==> src/rtl/multicycle_controller.sv <==
// Control FSM for the multicycle RV32I core: sequences fetch/decode/execute/memory/writeback
// over a shared ALU and unified memory, with optional wait-states and illegal-opcode trapping.
//
// state      | meaning
// FETCH      | read instruction, PC <= PC+4 on mem_ready
// DECODE     | branch target into ALUOut, dispatch on op
// MEMADR     | rs1+imm into ALUOut
// MEMREAD    | data read, held until mem_ready
// MEMWB      | load data to rd
// MEMWRITE   | data write, held until mem_ready
// EXECR      | R-type ALU operation
// EXECI      | I-type ALU operation
// ALUWB      | ALUOut to rd
// BRANCH     | compare rs1/rs2, PC <= ALUOut if taken
// JAL        | PC <= target, link OldPC+4
// JALR       | rs1+imm into ALUOut
// JALRPC     | PC <= ALUOut, link OldPC+4
// UPPER      | lui / auipc
// TRAP       | illegal instruction, held until reset
module multicycle_controller #(
  parameter bit MEM_HANDSHAKE = 1'b1,
  parameter bit ILLEGAL_TRAP  = 1'b1
) (
  input  logic       clk,
  input  logic       reset,
  input  logic [6:0] op,
  input  logic [2:0] funct3,
  input  logic       zero,
  input  logic       lt,
  input  logic       ltu,
  input  logic       mem_ready,
  output logic       mem_req,
  output logic       pc_write,
  output logic       ir_write,
  output logic       reg_write,
  output logic       mem_write,
  output logic       adr_src,
  output logic [1:0] alu_src_a,
  output logic [1:0] alu_src_b,
  output logic [1:0] alu_op,
  output logic [1:0] result_src,
  output logic [2:0] imm_src,
  output logic [1:0] store,
  output logic [2:0] load,
  output logic       retire,
  output logic       illegal
);

  typedef enum logic [3:0] {
    S_FETCH, S_DECODE, S_MEMADR, S_MEMREAD, S_MEMWB, S_MEMWRITE, S_EXECR, S_EXECI,
    S_ALUWB, S_BRANCH, S_JAL, S_JALR, S_JALRPC, S_UPPER, S_TRAP
  } state_t;

  state_t     state, state_next;
  logic [2:0] f3_q;
  logic       is_store_q, is_lui_q;
  logic       ready, legal, taken, pc_update;
  state_t     dispatch;
  logic [2:0] load_dec;
  logic [1:0] store_dec;

  assign ready = MEM_HANDSHAKE ? mem_ready : 1'b1;

  // funct3 and the load/store/lui distinction are captured in DECODE and held for the
  // rest of the instruction, so width outputs stay stable through the memory states.
  always_ff @(posedge clk or posedge reset) begin
    if (reset) begin
      state      <= S_FETCH;
      f3_q       <= 3'b000;
      is_store_q <= 1'b0;
      is_lui_q   <= 1'b0;
    end else begin
      state <= state_next;
      if (state == S_DECODE) begin
        f3_q       <= funct3;
        is_store_q <= op[5];
        is_lui_q   <= op[5];
      end
    end
  end

  always_comb begin
    dispatch = S_TRAP;
    legal    = 1'b1;
    case (op)
      7'b0000011: begin
        dispatch = S_MEMADR;
        legal    = (funct3 != 3'b011) && (funct3 != 3'b110) && (funct3 != 3'b111);
      end
      7'b0100011: begin
        dispatch = S_MEMADR;
        legal    = (funct3 < 3'b011);
      end
      7'b0110011: dispatch = S_EXECR;
      7'b0010011: dispatch = S_EXECI;
      7'b1100011: begin
        dispatch = S_BRANCH;
        legal    = (funct3 != 3'b010) && (funct3 != 3'b011);
      end
      7'b1101111: dispatch = S_JAL;
      7'b1100111: dispatch = S_JALR;
      7'b0110111, 7'b0010111: dispatch = S_UPPER;
      default: legal = 1'b0;
    endcase

    case (f3_q)
      3'b000:  taken = zero;
      3'b001:  taken = !zero;
      3'b100:  taken = lt;
      3'b101:  taken = !lt;
      3'b110:  taken = ltu;
      3'b111:  taken = !ltu;
      default: taken = 1'b0;
    endcase

    case (f3_q)
      3'b001:  load_dec = 3'b001;
      3'b010:  load_dec = 3'b010;
      3'b100:  load_dec = 3'b011;
      3'b101:  load_dec = 3'b100;
      default: load_dec = 3'b000;
    endcase

    case (f3_q)
      3'b000:  store_dec = 2'b10;
      3'b001:  store_dec = 2'b01;
      default: store_dec = 2'b00;
    endcase
  end

  always_comb begin
    state_next = state;
    pc_update  = 1'b0;
    mem_req    = 1'b0;
    pc_write   = 1'b0;
    ir_write   = 1'b0;
    reg_write  = 1'b0;
    mem_write  = 1'b0;
    adr_src    = 1'b0;
    alu_src_a  = 2'b00;
    alu_src_b  = 2'b00;
    alu_op     = 2'b00;
    result_src = 2'b00;
    imm_src    = 3'b000;
    store      = 2'b00;
    load       = 3'b000;
    retire     = 1'b0;
    illegal    = 1'b0;
    // Outputs are forced low for as long as reset is held, even mid-access.
    if (!reset) begin
      case (state)
        S_FETCH: begin
          mem_req    = 1'b1;
          alu_src_b  = 2'b10;
          result_src = 2'b10;
          ir_write   = ready;
          pc_update  = ready;
          if (ready) state_next = S_DECODE;
        end
        S_DECODE: begin
          alu_src_a = 2'b01;
          alu_src_b = 2'b01;
          imm_src   = 3'b010;
          if (legal)             state_next = dispatch;
          else if (ILLEGAL_TRAP) state_next = S_TRAP;
          else begin
            retire     = 1'b1;
            state_next = S_FETCH;
          end
        end
        S_MEMADR: begin
          alu_src_a = 2'b10;
          alu_src_b = 2'b01;
          if (is_store_q) begin
            imm_src    = 3'b001;
            store      = store_dec;
            state_next = S_MEMWRITE;
          end else begin
            load       = load_dec;
            state_next = S_MEMREAD;
          end
        end
        S_MEMREAD: begin
          mem_req = 1'b1;
          adr_src = 1'b1;
          load    = load_dec;
          if (ready) state_next = S_MEMWB;
        end
        S_MEMWB: begin
          result_src = 2'b01;
          reg_write  = 1'b1;
          retire     = 1'b1;
          load       = load_dec;
          state_next = S_FETCH;
        end
        S_MEMWRITE: begin
          mem_req   = 1'b1;
          adr_src   = 1'b1;
          mem_write = 1'b1;
          store     = store_dec;
          retire    = ready;
          if (ready) state_next = S_FETCH;
        end
        S_EXECR: begin
          alu_src_a  = 2'b10;
          alu_op     = 2'b10;
          state_next = S_ALUWB;
        end
        S_EXECI: begin
          alu_src_a  = 2'b10;
          alu_src_b  = 2'b01;
          alu_op     = 2'b10;
          state_next = S_ALUWB;
        end
        S_ALUWB: begin
          reg_write  = 1'b1;
          retire     = 1'b1;
          state_next = S_FETCH;
        end
        S_BRANCH: begin
          alu_src_a  = 2'b10;
          alu_op     = 2'b01;
          retire     = 1'b1;
          pc_write   = taken;
          state_next = S_FETCH;
        end
        S_JAL: begin
          alu_src_a  = 2'b01;
          alu_src_b  = 2'b10;
          imm_src    = 3'b011;
          pc_update  = 1'b1;
          state_next = S_ALUWB;
        end
        S_JALR: begin
          alu_src_a  = 2'b10;
          alu_src_b  = 2'b01;
          state_next = S_JALRPC;
        end
        S_JALRPC: begin
          alu_src_a  = 2'b01;
          alu_src_b  = 2'b10;
          pc_update  = 1'b1;
          state_next = S_ALUWB;
        end
        S_UPPER: begin
          imm_src    = 3'b100;
          alu_src_b  = 2'b01;
          alu_src_a  = is_lui_q ? 2'b11 : 2'b01;
          state_next = S_ALUWB;
        end
        S_TRAP: illegal = 1'b1;
        default: state_next = S_FETCH;
      endcase
      if (pc_update) pc_write = 1'b1;
    end
  end

endmodule

==> config.mk <==
export PLATFORM = asap7
export DESIGN_NAME = multicycle_controller
export DESIGN_NICKNAME = d
export VERILOG_FILES = /design/src/rtl/multicycle_controller.sv
export SDC_FILE = /design/constraint.sdc
export NUM_CORES = 1
export LEC_CHECK = 0
export BUFFER_PORTS_ARGS = -buffer_cell BUFx3_ASAP7_75t_R
export CAP_MARGIN = 20
export CORE_ASPECT_RATIO = 0.75
export CORE_MARGIN = 2
export CORE_UTILIZATION = 56
export CORNER = TC
export CTS_CLUSTER_DIAMETER = 25
export DETAILED_ROUTE_END_ITERATION = 8
export PLACE_DENSITY = 0.92
export SETUP_SLACK_MARGIN = 15.0
export SLEW_MARGIN = 30
export SYNTH_ARGS = -nofsm -noshare
export SYNTH_HDL_FRONTEND = slang
export SYNTH_SLANG_ARGS = --single-unit
==> constraint.sdc <==
# times in ps, capacitances in fF
create_clock -name clk -period 530 [get_ports clk]
set_input_delay 106 -clock clk [delete_from_list [all_inputs] [get_ports clk]]
set_output_delay 106 -clock clk [all_outputs]
set_load 1 [all_outputs]
==> results of run 1 <==
## power by group through the flow
stage | sequential [mW] | combinational (mW) | clock, mW
6_report | 0.0662 | 0.166 | 0.0112
5_1_grt | 0.0675 | 0.172 | 0.0120
3_5_place_dp | 0.0658 | 0.164 | 0
2_1_floorplan | 0.0432 | 0.162 | 0
3_3_place_gp | 0.0653 | 0.162 | 0
4_1_cts | 0.0654 | 0.165 | 0.0113
## logic make-up (layout without fill, tap and decap cells)
kind of cell           after synthesis  in the layout
flip-flops                           8              8
buffers and inverters               27             60
other                                1              8
AND/OR/NAND/NOR                     63             63
AO/OA/AOI/OAI                       43             43
XOR/XNOR                             7              7
## per-layer routing
metal  vias to the layer above  global-route usage  wire length (µm)  share of wire
M1                         603                   -                 -              -
M2                         831               0.128               164           0.39
M3                         132               0.106               193           0.46
M4                          15              0.0246                60           0.14
M5                           0             0.00738                 4         0.0095
M6                           0                   0                 0              0
M7                           -                   0                 0              0
## final cells by class
class | instances | area share
clock buffer | 3 | 0.0106
inverter | 18 | 0.0390
multi-input combinational | 113 | 0.574
sequential | 8 | 0.148
tap | 32 | 0.0454
tie | 8 | 0.0170
timing repair buffer | 39 | 0.166
## metrics by stage
| stage | hold WS (ps) | worst slack [ps] | instance area, µm² | instances |
|---|---|---|---|---|
| floorplan | 86.1 | 203 | 16.8 | 156 |
| global placement | 91.4 | 115 | 20.3 | 218 |
| detailed placement | 93.9 | 108 | 20.3 | 218 |
| CTS | 91.7 | 85.2 | 20.5 | 221 |
| global route | 90.3 | 72.0 | 20.5 | 221 |
| finish | 92.0 | 81.1 | 20.5 | 221 |
## registers in the layout, indices dropped and copies added, names as in the netlist
signal	flops
state	4
f3_q	3
is_lui_q	1
## placed cells by master (no fill, tap or decap), types with 2 or more instances in the layout
| master | Yosys | layout |
|---|---|---|
| AND2x2_ASAP7_75t_R | 15 | 15 |
| AND3x1_ASAP7_75t_R | 16 | 16 |
| AND4x1_ASAP7_75t_R | 8 | 8 |
| AO21x1_ASAP7_75t_R | 13 | 13 |
| AO32x1_ASAP7_75t_R | 5 | 5 |
| AOI21x1_ASAP7_75t_R | 2 | 2 |
| BUFx2_ASAP7_75t_R | 6 | 3 |
| BUFx3_ASAP7_75t_R | 1 | 39 |
| DFFASRHQNx1_ASAP7_75t_R | 8 | 8 |
| INVx1_ASAP7_75t_R | 17 | 17 |
| NAND2x1_ASAP7_75t_R | 8 | 8 |
| OA211x2_ASAP7_75t_R | 10 | 10 |
| OA21x2_ASAP7_75t_R | 8 | 8 |
| OR2x2_ASAP7_75t_R | 5 | 5 |
| OR3x1_ASAP7_75t_R | 4 | 4 |
| OR4x1_ASAP7_75t_R | 2 | 2 |
| TIEHIx1_ASAP7_75t_R | 1 | 8 |
| XNOR2x2_ASAP7_75t_R | 3 | 3 |
| XOR2x2_ASAP7_75t_R | 3 | 3 |
## worst max path at each step
stage	end	slack [ps]	cells past startpoint
2_1_floorplan	load[2]	203	6
3_3_place_gp	load[2]	115	6
3_5_place_dp	load[2]	108	6
4_1_cts	store[1]	85	6
5_1_grt	store[1]	72	6
6_report	store[1]	81	6
==> results.md, run 1 <==
Clock tree:
- The clock net sink count is 8.
- Hold repair after CTS inserted 0 buffers.
- In this run the clock root is driven by a BUFx2_ASAP7_75t_R.
- The number of buffers added by the clock tree synthesis step is 3.
- The worst-case clock buffer depth is 2.
- The number of instances resized during post-cts repair is 0.
- The number of setup buffers added after CTS is 0.
- CTS built an H-tree with a depth of 1.
- The clock latency on the worst-skew pair is 37 ps.
- The clock slew at the register clock pins of the worst setup and hold paths is between 10 and 15 ps.
- TritonCTS built the clock tree.

Synth:
- The area fraction in compound gates after synthesis is 0.290.
- Ranked by instance count, the synthesized netlist is headed by INVx1_ASAP7_75t_R (17), AND3x1_ASAP7_75t_R (16), AND2x2_ASAP7_75t_R (15).
- The average size of a mapped cell is 0.111 µm².
- Of all flip-flops after synthesis, the portion carrying an async set or reset was 1.00.
- Synthesis instantiated 32 different standard cells from the library.
- The synthesized design contains 8 register bits.
- The most common cell in the synthesized netlist is INVx1_ASAP7_75t_R.
- The number of synthesis warnings is 1.
- For this run, the register share of the synthesized area comes to 0.184.
- The post-synthesis adder-cell area fraction is 0.
- Of the total synthesized cell area, the portion taken by XOR and XNOR cells is 0.0690.
- Among all flip-flop cells after synthesis, the most frequent one is DFFASRHQNx1_ASAP7_75t_R.
- Of the total synthesized cell area, the portion taken by AND, OR, NAND and NOR gates is 0.356.
- The largest family of logic cells by synthesized area is simple AND/OR/NAND/NOR gates.
- Ranked by total cell area, the synthesized netlist is headed by DFFASRHQNx1_ASAP7_75t_R (18%), AND3x1_ASAP7_75t_R (8.5%), AND2x2_ASAP7_75t_R (8.0%).
- The share of synthesized area in the top cell type comes to 0.184.
- Summed over all instances, the cell type with the most area after synthesis is DFFASRHQNx1_ASAP7_75t_R.
- The cell area after synthesis is around 16 µm².
- The synthesized netlist cell count is 149.

Routing:
- After detailed routing, the number of vias per cell comes to 7.15.
- Once detail routing completed, the nets flagged for antenna violations numbered 0.
- The DRC marker count from the first detailed-route iteration is 19.
- Dividing the detail-routed wire length by the instance count gives 1.91 µm.
- Summed over all layers, the routed wires come to 423 µm.
- In the routed design, unresolved DRC markers number 0.
- The count of TritonRoute iterations in the first routing pass is 2.
- The via count of the routed design is about 1600.

Floorplan:
- During I/O placement, the number of pins put on the boundary was 40.
- After floorplanning, the core was divided into 16 placement rows.
- The overall die area is 89.3 µm².
- From left edge to right edge, the die measures 10.3 µm.
- The starting utilization of the core area is 0.615.
- The y dimension of the die is 8.70 µm.
- The area of the core region is 26.8 µm².

Power and ir drop:
- The share of total power in sequential cells is 0.272.
- In this run the static leakage power is 18.3 nW.
- The internal portion of the total power is 0.135 mW.
- Of the total power, combinational logic draws 0.681.
- The switching fraction of total power is 0.442.
- VDD sags by at most 2.32 mV.
- The total power is 0.243 mW.
- Dividing total power by cell area gives a power density of 11800 mW/mm².
- The clock network power share is 0.046.
- Summed over all nets, the switching power comes to 0.107 mW.

Global route:
- The first global-routing pass estimated between 600 and 700 µm of wire.
- The overall routing resource usage is 0.0550.
- The via count of the first global-routing pass is 1389.
- Entering global routing, the biggest net connects 21 pins.
- For this run the aggregate overflow at the end of global routing stands at 0.

Finish:
- The share of final-layout standard cells stronger than drive strength 1 is 0.481.
- The area of the multi-input gates is 11.8 µm².
- The final standard cell utilization of the core is 0.766.
- 0 antenna diodes ended up in the layout.
- Registers take a little over 3 µm².
- In the final design database the tool counted 207 nets.
- The number of fillers in the final layout is 141.
- Relative to the synthesized area, the layout overhead comes to 24.6%.

STA:
- The final period demand of the worst path is 449 ps.
- In the finished design, the share of the clock period the worst path needs comes to 0.847.
- The remaining max-slew budget at the tightest pin is 0.500.
- Across the routed clock network, the largest skew measured is 2.01 ps.
- For the final routed database, the setup TNS stands at 0 ps.
- The maximum clock frequency is 2.23 GHz.
- The number of failing hold endpoints at the final stage is 0.
- The total count of max-transition violations in the final report is 0.
- The transition time at the pin with the least slew margin is about 160 ps.
- Setup repair after global routing left no endpoint under its margin.
- The total setup violations reported at the end of the flow is 0.

Worst setup path:
- The cell with the most instances on the worst path is AND2x2_ASAP7_75t_R.
- The dominant delay contributor by cell family on the critical path is flip-flops.
- The data required time at the worst endpoint is 424 ps.
- STA classifies the critical path endpoint as an output pin.
- The critical path is of the flip-flop to output pin type.
- In this run the worst path has a maximum fanout of 14.
- Traced cell by cell, the critical path runs through INVx1, AND2x2, AO21x1, AND4x1, AND2x2, BUFx3.
- The type of element launching the critical path is a flip-flop.
- For this run, the slowest stage of the critical path takes around 100 ps.
- For the worst setup path, the data arrival time is 343 ps.
- The endpoint of the worst-slack reg-to-reg timing path is state[3]$_DFFE_PP0P_.
- Setup slack on the worst reg-to-reg path comes out at 184 ps.
- The slowest stage of the critical path is the DFFASRHQNx1_ASAP7_75t_R cell.
- The most critical setup path has its startpoint at state[0]$_DFFE_PP0P_.
- The source of the worst register-to-register timing path is state[0]$_DFFE_PP0P_.
- The total buffers and inverters traversed by the critical path is 2.
- The depth of the worst register-to-register path is 5.

Job:
- Max-cap violations in this run came to 0.

Placed design:
- Summed over all nets, the half-perimeter wirelength after detailed placement is 339 µm.
- The congestion estimate from routability-driven global placement came to just over 0.5.
- The count of input and output buffers is 39.

Status:
- The run finished with clean final reports.

Worst hold path:
- The path class of the tightest hold or removal check is input port to flip-flop.
- The worst hold path depth is 2.
- The terminating pin of the worst hold path is f3_q[0]$_DFFE_PP0P_.
- The worst hold path begins at funct3[0].
(Power assumes the default switching activity.)
==> inputs of run 2 (changes only) <==
- ABC_AREA: default -> 1
- CORE_UTILIZATION: 56 -> 53
- PLACE_DENSITY: 0.92 -> 0.88
- clock period: 530 -> 460 ps (I/O delays scaled with it)
==> run 2 against run 1 <==
Effect of this change: clock skew increased by 0.39 ps; sequential share of layout area is 1.2 points lower; worst setup slack worse by 19 ps; largest cell class unchanged.
==> results.md, run 2 <==
Global route:
- The first-pass GRT wire length is 671 µm (+0.90%).
- The via count of the first global-routing pass is 1471 (+5.9%).
- The overall routing resource usage is 0.0537 (-0.00132).
- The leftover overflow at the end of global routing is 0 (unchanged).
- The pin count of the biggest net entering global routing is 16 (-24%).

Worst setup path:
- The dominant delay contributor by cell family on the critical path is flip-flops.
- The type of element launching the critical path is a flip-flop.
- The data required time at the worst endpoint came to 368 ps (-56 ps).
- The signal on the critical path passes through NAND2x2, NOR2x1, BUFx3, OA21x2, AO21x1, BUFx3.
- The capturing element type of the critical path is an output pin.
- The total buffers and inverters traversed by the critical path is 2 (unchanged).
- The largest stage delay on the critical path was 92 ps (-12 ps).
- In this design, the critical path's most frequently occurring cell is BUFx3_ASAP7_75t_R.
- The worst path arrival time came to 306 ps (-37 ps).
- By startpoint and endpoint, the worst setup path is classified as flip-flop to output pin.
- Among all stages on the critical path, the largest delay is contributed by DFFASRHQNx1_ASAP7_75t_R.
- The maximum net fanout on the critical path came to 13 (-1).

Power and ir drop:
- The internal power consumption is 0.120 mW (-12%).
- The worst supply voltage drop on vdd is 2.93 mV (+26%).
- The leakage power of the design is 19.1 nW (+4.6%).
- The total power is 0.246 mW (+1.2%).
- The combinational power share was 0.715 (+0.034).
- The ratio of total power to cell area was 11000 mW/mm² (-6.7%).
- The switching fraction of total power came to 0.513 (+0.0702).
- The share of total power in sequential cells was 0.229 (-0.043).
- The clock network power share is 0.056 (+0.010).
- The net switching component of the power is 0.126 mW (+17%).

Finish:
- The most frequent standard cell in the layout excluding fill and tap cells is BUFx3_ASAP7_75t_R.
- The largest registers in the layout are state x4, f3_q x3, is_lui_q x1.
- The register area was 3.03 µm² (unchanged).
- The final standard cell area without fillers is 22.3 µm² (+8.5%).
- The number of fillers in the final layout is 167 (+18%).
- The share of final-layout standard cells stronger than drive strength 1 came to 0.359 (-0.122).
- Counting flops per register, the top entry is state.
- From synthesis to final layout, the design area changed by 25.2%.
- The number of flip-flops under the largest register name is 4 (unchanged).
- The final standard cell utilization of the core is 0.737 (-0.0285).
- The number of standard cells in the final layout excluding fillers is 240 (+8.6%).
- The count of inserted antenna diode cells is 0 (unchanged).
- In the layout the commonest cells are BUFx3_ASAP7_75t_R (41), NOR2x1_ASAP7_75t_R (25), NAND2x1_ASAP7_75t_R (21).
- The total number of nets in the final design is 224 (+8.2%).
- The area of the multi-input gates was 13.1 µm² (+11%).

Placed design:
- The routability congestion estimate from global placement was 0.537 (+3.4%).
- The count of input and output buffers is 39 (unchanged).
- The cell area after placement is 22.1 µm² (+8.6%).
- The post-detailed-placement half-perimeter wirelength is 368 µm (+8.6%).
- The cell total after placement was 237 (+8.7%).
- The pre-CTS setup slack is 97.4 ps (-10.5 ps).

Floorplan:
- The I/O pin total is 40 (unchanged).
- The y dimension of the die is 9.02 µm (+3.7%).
- The die width is 10.7 µm (+4.2%).
- The number of cell rows is 17 (+1).
- The starting utilization of the core area is 0.589 (-0.0260).
- The area of the core region is 30.2 µm² (+13%).
- The overall die area was 96.4 µm² (+8.0%).

STA:
- After layout, the minimum clock period comes to 398 ps.
- The total count of max-transition violations in the final report came to 0 (unchanged).
- The maximum clock frequency is around 2.5 GHz.
- The remaining max-slew budget at the tightest pin came to 0.664 (+0.164).
- Setup repair after global routing left no endpoint under its margin.
- The final worst clock skew is 2.41 ps (+0.394 ps).
- The hold slack was 76.9 ps (-15.1 ps).
- Dividing the final minimum period by the clock period gives 0.865.
- The number of failing hold endpoints at the final stage is 0 (unchanged).
- The setup slack of the critical path after layout is 62.0 ps (-19.1 ps).
- The transition time at the pin with the least slew margin is 107 ps (-52.6 ps).
- The setup TNS after final layout is 0 ps (unchanged).
- The total setup violations reported at the end of the flow came to 0 (unchanged).

Clock tree:
- The clock latency on the worst-skew pair is 39 ps (+2 ps).
- The clock slew at the register clock pins of the worst setup and hold paths was 16 ps (+2 ps).
- The number of buffers added by the clock tree synthesis step came to 3 (unchanged).
- The number of setup buffers added after CTS is 0 (unchanged).
- The number of instances resized during post-cts repair was 0 (unchanged).
- The root buffer cell is BUFx2_ASAP7_75t_R.
- The worst-case clock buffer depth came to 2 (unchanged).
- The number of levels in the clock H-tree is 1 (unchanged).
- The clock net sink count is 8 (unchanged).
- The TritonCTS clock tree is done.
- The number of buffers added to fix hold violations after cts was 0 (unchanged).

Synth:
- The post-synthesis cell type count is 30 (-6.3%).
- The share of async-settable or async-resettable flops after synthesis is 1.00 (unchanged).
- In the synthesized netlist the dominant register cell turns out to be DFFASRHQNx1_ASAP7_75t_R.
- The cell area after synthesis was 17.8 µm² (+8.0%).
- The number of synthesis warnings came to 1 (unchanged).
- In the post-synthesis netlist, the cell with the most instances is NOR2x1_ASAP7_75t_R.
- DFFASRHQNx1_ASAP7_75t_R takes more of the synthesized area than any other cell.
- By count the netlist is led by NOR2x1_ASAP7_75t_R (25), NAND2x1_ASAP7_75t_R (21), INVx1_ASAP7_75t_R (14).
- The synthesized flop and latch total was 8 (unchanged).
- The synthesized netlist cell count is 161 (+8.1%).
- The average size of a mapped cell is 0.111 µm² (about the same).
- The top-area cell type share of the netlist area is 0.170 (-0.0136).
- The part of the Yosys area used for sequential elements is 0.170 (-0.0136).
- Yosys attributes the largest share of cell area to DFFASRHQNx1_ASAP7_75t_R (17%), NOR2x1_ASAP7_75t_R (12%), NAND2x1_ASAP7_75t_R (10%).

Routing:
- The count of TritonRoute iterations in the first routing pass was 2 (unchanged).
- The total wirelength of the detailed-routed design came to 422 µm (-0.24%).
- The via count of the routed design is 1553 (-1.8%).
- The ratio of routed vias to standard cells is 6.47 (-9.5%).
- The DRC violation count after routing came to 0 (unchanged).
- The post-detailed-route count of antenna-violating nets came to 0 (unchanged).
- The DRC marker count from the first detailed-route iteration is 30 (+11).
- The detailed-route wire length per cell is 1.76 µm (-8.1%).

Worst hold path:
- The worst min-delay path class is input port to flip-flop.

Job:
- The count of maximum capacitance violations is 0 (unchanged).

Status:
- The run finished with clean final reports.
run 2: kinds of logic after synthesis:
group                     synth area share
AOI/OAI and AO/OA                    0.262
xor gates and xnor gates           0.00901
buffers and inverters               0.0901
DFF                                  0.170
other                              0.00246
and+or+nand+nor                      0.466
run 2: routing by layer:
layer	global-route usage	up-vias	wire length [µm]
M4	0.0195	30	40
M1	-	611	-
M3	0.110	107	205
M5	0.0209	0	29
M7	0	-	0
M6	0	0	0
M2	0.110	805	147
run 2: final cells by class:
cell class                 instances  area share
tie                                8      0.0157
multi-input combinational        127       0.589
sequential                         8       0.136
tap                               34      0.0445
clock buffer                       3     0.00981
inverter                          19      0.0445
timing repair buffer              41       0.161
run 2: power by group through the flow:
| stage | Combinational, mW | Clock [mW] | Sequential (mW) |
|---|---|---|---|
| finish | 0.176 | 0.0138 | 0.0563 |
| global route | 0.183 | 0.0150 | 0.0574 |
| CTS | 0.176 | 0.0138 | 0.0561 |
| detailed placement | 0.176 | 0 | 0.0566 |
| global placement | 0.173 | 0 | 0.0561 |
| floorplan | 0.145 | 0 | 0.0509 |
run 2: worst register-to-register path, delay by kind of cell (launching register included):
kind,cells,stage delay [ps]
AO/OA/AOI/OAI,3,84
buffers and inverters,2,39
flip-flops,1,91
AND/OR/NAND/NOR,3,57
run 2: final timing paths:
kind / from / to / slack [ps] / cells after the start
setup / recovery: state[2]$_DFFE_PP0P_ / alu_src_a[0] / 62 / 6
hold / removal: funct3[0] / f3_q[0]$_DFFE_PP0P_ / 77 / 2
setup reg to reg: state[3]$_DFFE_PP0P_ / state[1]$_DFFE_PP0P_ / 170 / 8
hold reg to reg: state[0]$_DFFE_PP0P_ / state[0]$_DFFE_PP0P_ / 84 / 2
max in group asynchronous: reset / state[1]$_DFFE_PP0P_ / 290 / 3
min in group asynchronous: reset / f3_q[1]$_DFFE_PP0P_ / 91 / 2
==> inputs of run 3 (changes only) <==
- CELL_PAD_IN_SITES_DETAIL_PLACEMENT: default -> 1
- CELL_PAD_IN_SITES_GLOBAL_PLACEMENT: default -> 1
- CORE_UTILIZATION: 53 -> 40
==> run 3 against run 2 <==
Effect of this change: final cell count rose by 2.5%; clock skew rose by 0.52 ps; core utilization is 19 points lower; design area up 0.79%; die area up 19%; total power about the same; largest cell class unchanged; largest power group unchanged; highest routed layer unchanged.
==> results.md, run 3 (synthesis results as in run 2) <==
Worst setup path:
- The largest stage delay on the critical path is 93 ps (about the same).
- The worst setup slack for register-to-register paths is 169 ps (about the same).
- The capturing element type of the critical path is an output pin.
- The dominant delay contributor by cell family on the critical path is simple AND/OR/NAND/NOR gates.
- The source of the worst register-to-register timing path is state[3]$_DFFE_PP0P_.
- The endpoint identified for the worst register-to-register timing path is state[1]$_DFFE_PP0P_.
- Among all stages on the critical path, the largest delay is contributed by DFFASRHQNx1_ASAP7_75t_R.
- The critical path goes through NAND2x2, INVx4, NAND2x1, OA21x2, AND3x1, AOI21x1, BUFx3.
- Tracing the worst setup path back leads to its startpoint at state[2]$_DFFE_PP0P_.
- The critical path ends at alu_src_a[1].
- The worst path arrival time was 307 ps (about the same).
- The worst setup path is of the flip-flop to output pin kind.
- The depth of the worst register-to-register path came to 8 (unchanged).
- The data required time at the worst endpoint is 368 ps (about the same).
- The worst setup path is launched from a flip-flop.
- The logic depth of the worst setup path including buffers is 7 (+1).
- The maximum net fanout on the critical path is 7 (-6).
- The total buffers and inverters traversed by the critical path came to 2 (unchanged).

STA:
- The hold slack is 75.5 ps (-1.42 ps).
- The number of failing hold endpoints at the final stage is 0 (unchanged).
- The total setup violations reported at the end of the flow is 0 (unchanged).
- Setup repair after global routing left no endpoint under its margin.
- The setup TNS after final layout is 0 ps (unchanged).
- The final period demand of the worst path is 399 ps (+0.478 ps).
- The part of the cycle the worst path needs is 0.866 (+0.00104).
- The remaining max-slew budget at the tightest pin is 0.641 (-0.0234).
- The final worst clock skew is 2.93 ps (+0.521 ps).
- The total count of max-transition violations in the final report is 0 (unchanged).
- The maximum clock frequency is 2.51 GHz (-0.12%).
- The setup slack of the critical path after layout is 61.5 ps (-0.478 ps).
- The transition time at the pin with the least slew margin is 115 ps (+7.49 ps).

Placed design:
- The cell area after placement is 22.2 µm² (+0.79%).
- The cell total after placement is 243 (+2.5%).
- The routability congestion estimate from global placement came to 0.498 (-7.3%).
- The count of input and output buffers is 39 (unchanged).
- The post-detailed-placement half-perimeter wirelength is 410 µm (+12%).
- The pre-CTS setup slack is 97.2 ps (-0.199 ps).

Clock tree:
- The number of levels in the clock H-tree is 1 (unchanged).
- The number of instances resized during post-cts repair came to 0 (unchanged).
- TritonCTS built the clock tree.
- In this run the clock root is driven by a BUFx2_ASAP7_75t_R.
- The number of setup buffers added after CTS is 0 (unchanged).
- The worst-case clock buffer depth is 2 (unchanged).
- The number of buffers added by the clock tree synthesis step is 3 (unchanged).
- The clock net sink count is 8 (unchanged).
- The clock latency on the worst-skew pair is 39 ps (about the same).
- The clock slew at the register clock pins of the worst setup and hold paths was 17 ps (about the same).
- The number of buffers added to fix hold violations after cts is 0 (unchanged).

Power and ir drop:
- The leakage power of the design is 19.1 nW (unchanged).
- The worst supply voltage drop on vdd is 2.95 mV (+0.80%).
- The total power is 0.246 mW (about the same).
- The ratio of total power to cell area is 10900 mW/mm² (-0.76%).

Floorplan:
- The die width was 11.7 µm (+9.5%).
- The y dimension of the die came to 9.78 µm (+8.4%).
- The overall die area is 114 µm² (+19%).
- The I/O pin total is 40 (unchanged).
- The starting utilization of the core area is 0.433 (-0.156).
- The number of cell rows is 20 (+3).
- The area of the core region is 41.1 µm² (+36%).

Finish:
- The count of inserted antenna diode cells is 0 (unchanged).
- The final standard cell area without fillers is 22.5 µm² (+0.79%).
- state holds more flip-flops than any other register.
- The most frequent standard cell in the layout excluding fill and tap cells is BUFx3_ASAP7_75t_R.
- The largest registers in the layout are state x4, f3_q x3, is_lui_q x1.
- The final standard cell utilization of the core is 0.546 (-0.191).
- The relative area change from synthesis to final layout is 26.2%.
- In the layout the commonest cells are BUFx3_ASAP7_75t_R (41), NOR2x1_ASAP7_75t_R (25), NAND2x1_ASAP7_75t_R (21).
- The total number of nets in the final design is 224 (unchanged).
- The number of flip-flops under the largest register name is 4 (unchanged).
- The number of standard cells in the final layout excluding fillers is 246 (+2.5%).
- The share of final-layout standard cells stronger than drive strength 1 is 0.359 (unchanged).

Global route:
- The overall routing resource usage was 0.0505 (-0.00314).
- The first-pass GRT wire length was 764 µm (+14%).
- The leftover overflow at the end of global routing is 0 (unchanged).
- The via count of the first global-routing pass is 1554 (+5.6%).
- The pin count of the biggest net entering global routing is 17 (+1).

Routing:
- The DRC marker count from the first detailed-route iteration is 22 (-27%).
- The via count of the routed design is 1543 (-0.64%).
- The total wirelength of the detailed-routed design is 456 µm (+8.1%).
- The post-detailed-route count of antenna-violating nets is 0 (unchanged).
- The DRC violation count after routing is 0 (unchanged).
- The detailed-route wire length per cell is 1.85 µm (+5.4%).
- The count of TritonRoute iterations in the first routing pass was 3 (+1).
- The ratio of routed vias to standard cells came to 6.27 (-3.1%).

Status:
- The run finished with clean final reports.

Worst hold path:
- The worst min-delay path class is input port to flip-flop.
- The worst hold path depth is 2 (unchanged).

Job:
- The count of maximum capacitance violations is 0 (unchanged).
## run 3: cell counts in the layout (fill, tap and decap cells not counted)
No cell type changed its count.
## run 3: where the power goes
part           switching, mW  leakage (nW)  total, mW  internal [mW]
combinational         0.0968          17.6      0.175         0.0785
clock                0.00746         0.205     0.0141        0.00668
sequential            0.0219          1.37     0.0565         0.0346
total                  0.126          19.1      0.246          0.120
## run 3: final cells by class
class	instances	area, µm²
Tap cell	40	1.17
Timing Repair Buffer	41	3.59
Clock buffer	3	0.219
Multi-Input combinational cell	127	13.1
Fill cell	344	18.6
Sequential cell	8	3.03
Tie cell	8	0.350
Inverter	19	0.991
## run 3: worst min-delay path by stage
stage | from | end
after floorplan | state[0]$_DFFE_PP0P_ | state[0]$_DFFE_PP0P_
after global placement | state[0]$_DFFE_PP0P_ | state[0]$_DFFE_PP0P_
after detailed placement | state[0]$_DFFE_PP0P_ | state[0]$_DFFE_PP0P_
final | funct3[0] | f3_q[0]$_DFFE_PP0P_
after global routing | funct3[0] | f3_q[0]$_DFFE_PP0P_
after CTS | funct3[0] | f3_q[0]$_DFFE_PP0P_
## run 3: routing by layer
metal | global-route usage | wire, µm
M2 | 0.103 | 167
M5 | 0.0160 | 23
M7 | 0 | 0
M3 | 0.106 | 229
M6 | 0 | 0
M4 | 0.0192 | 36
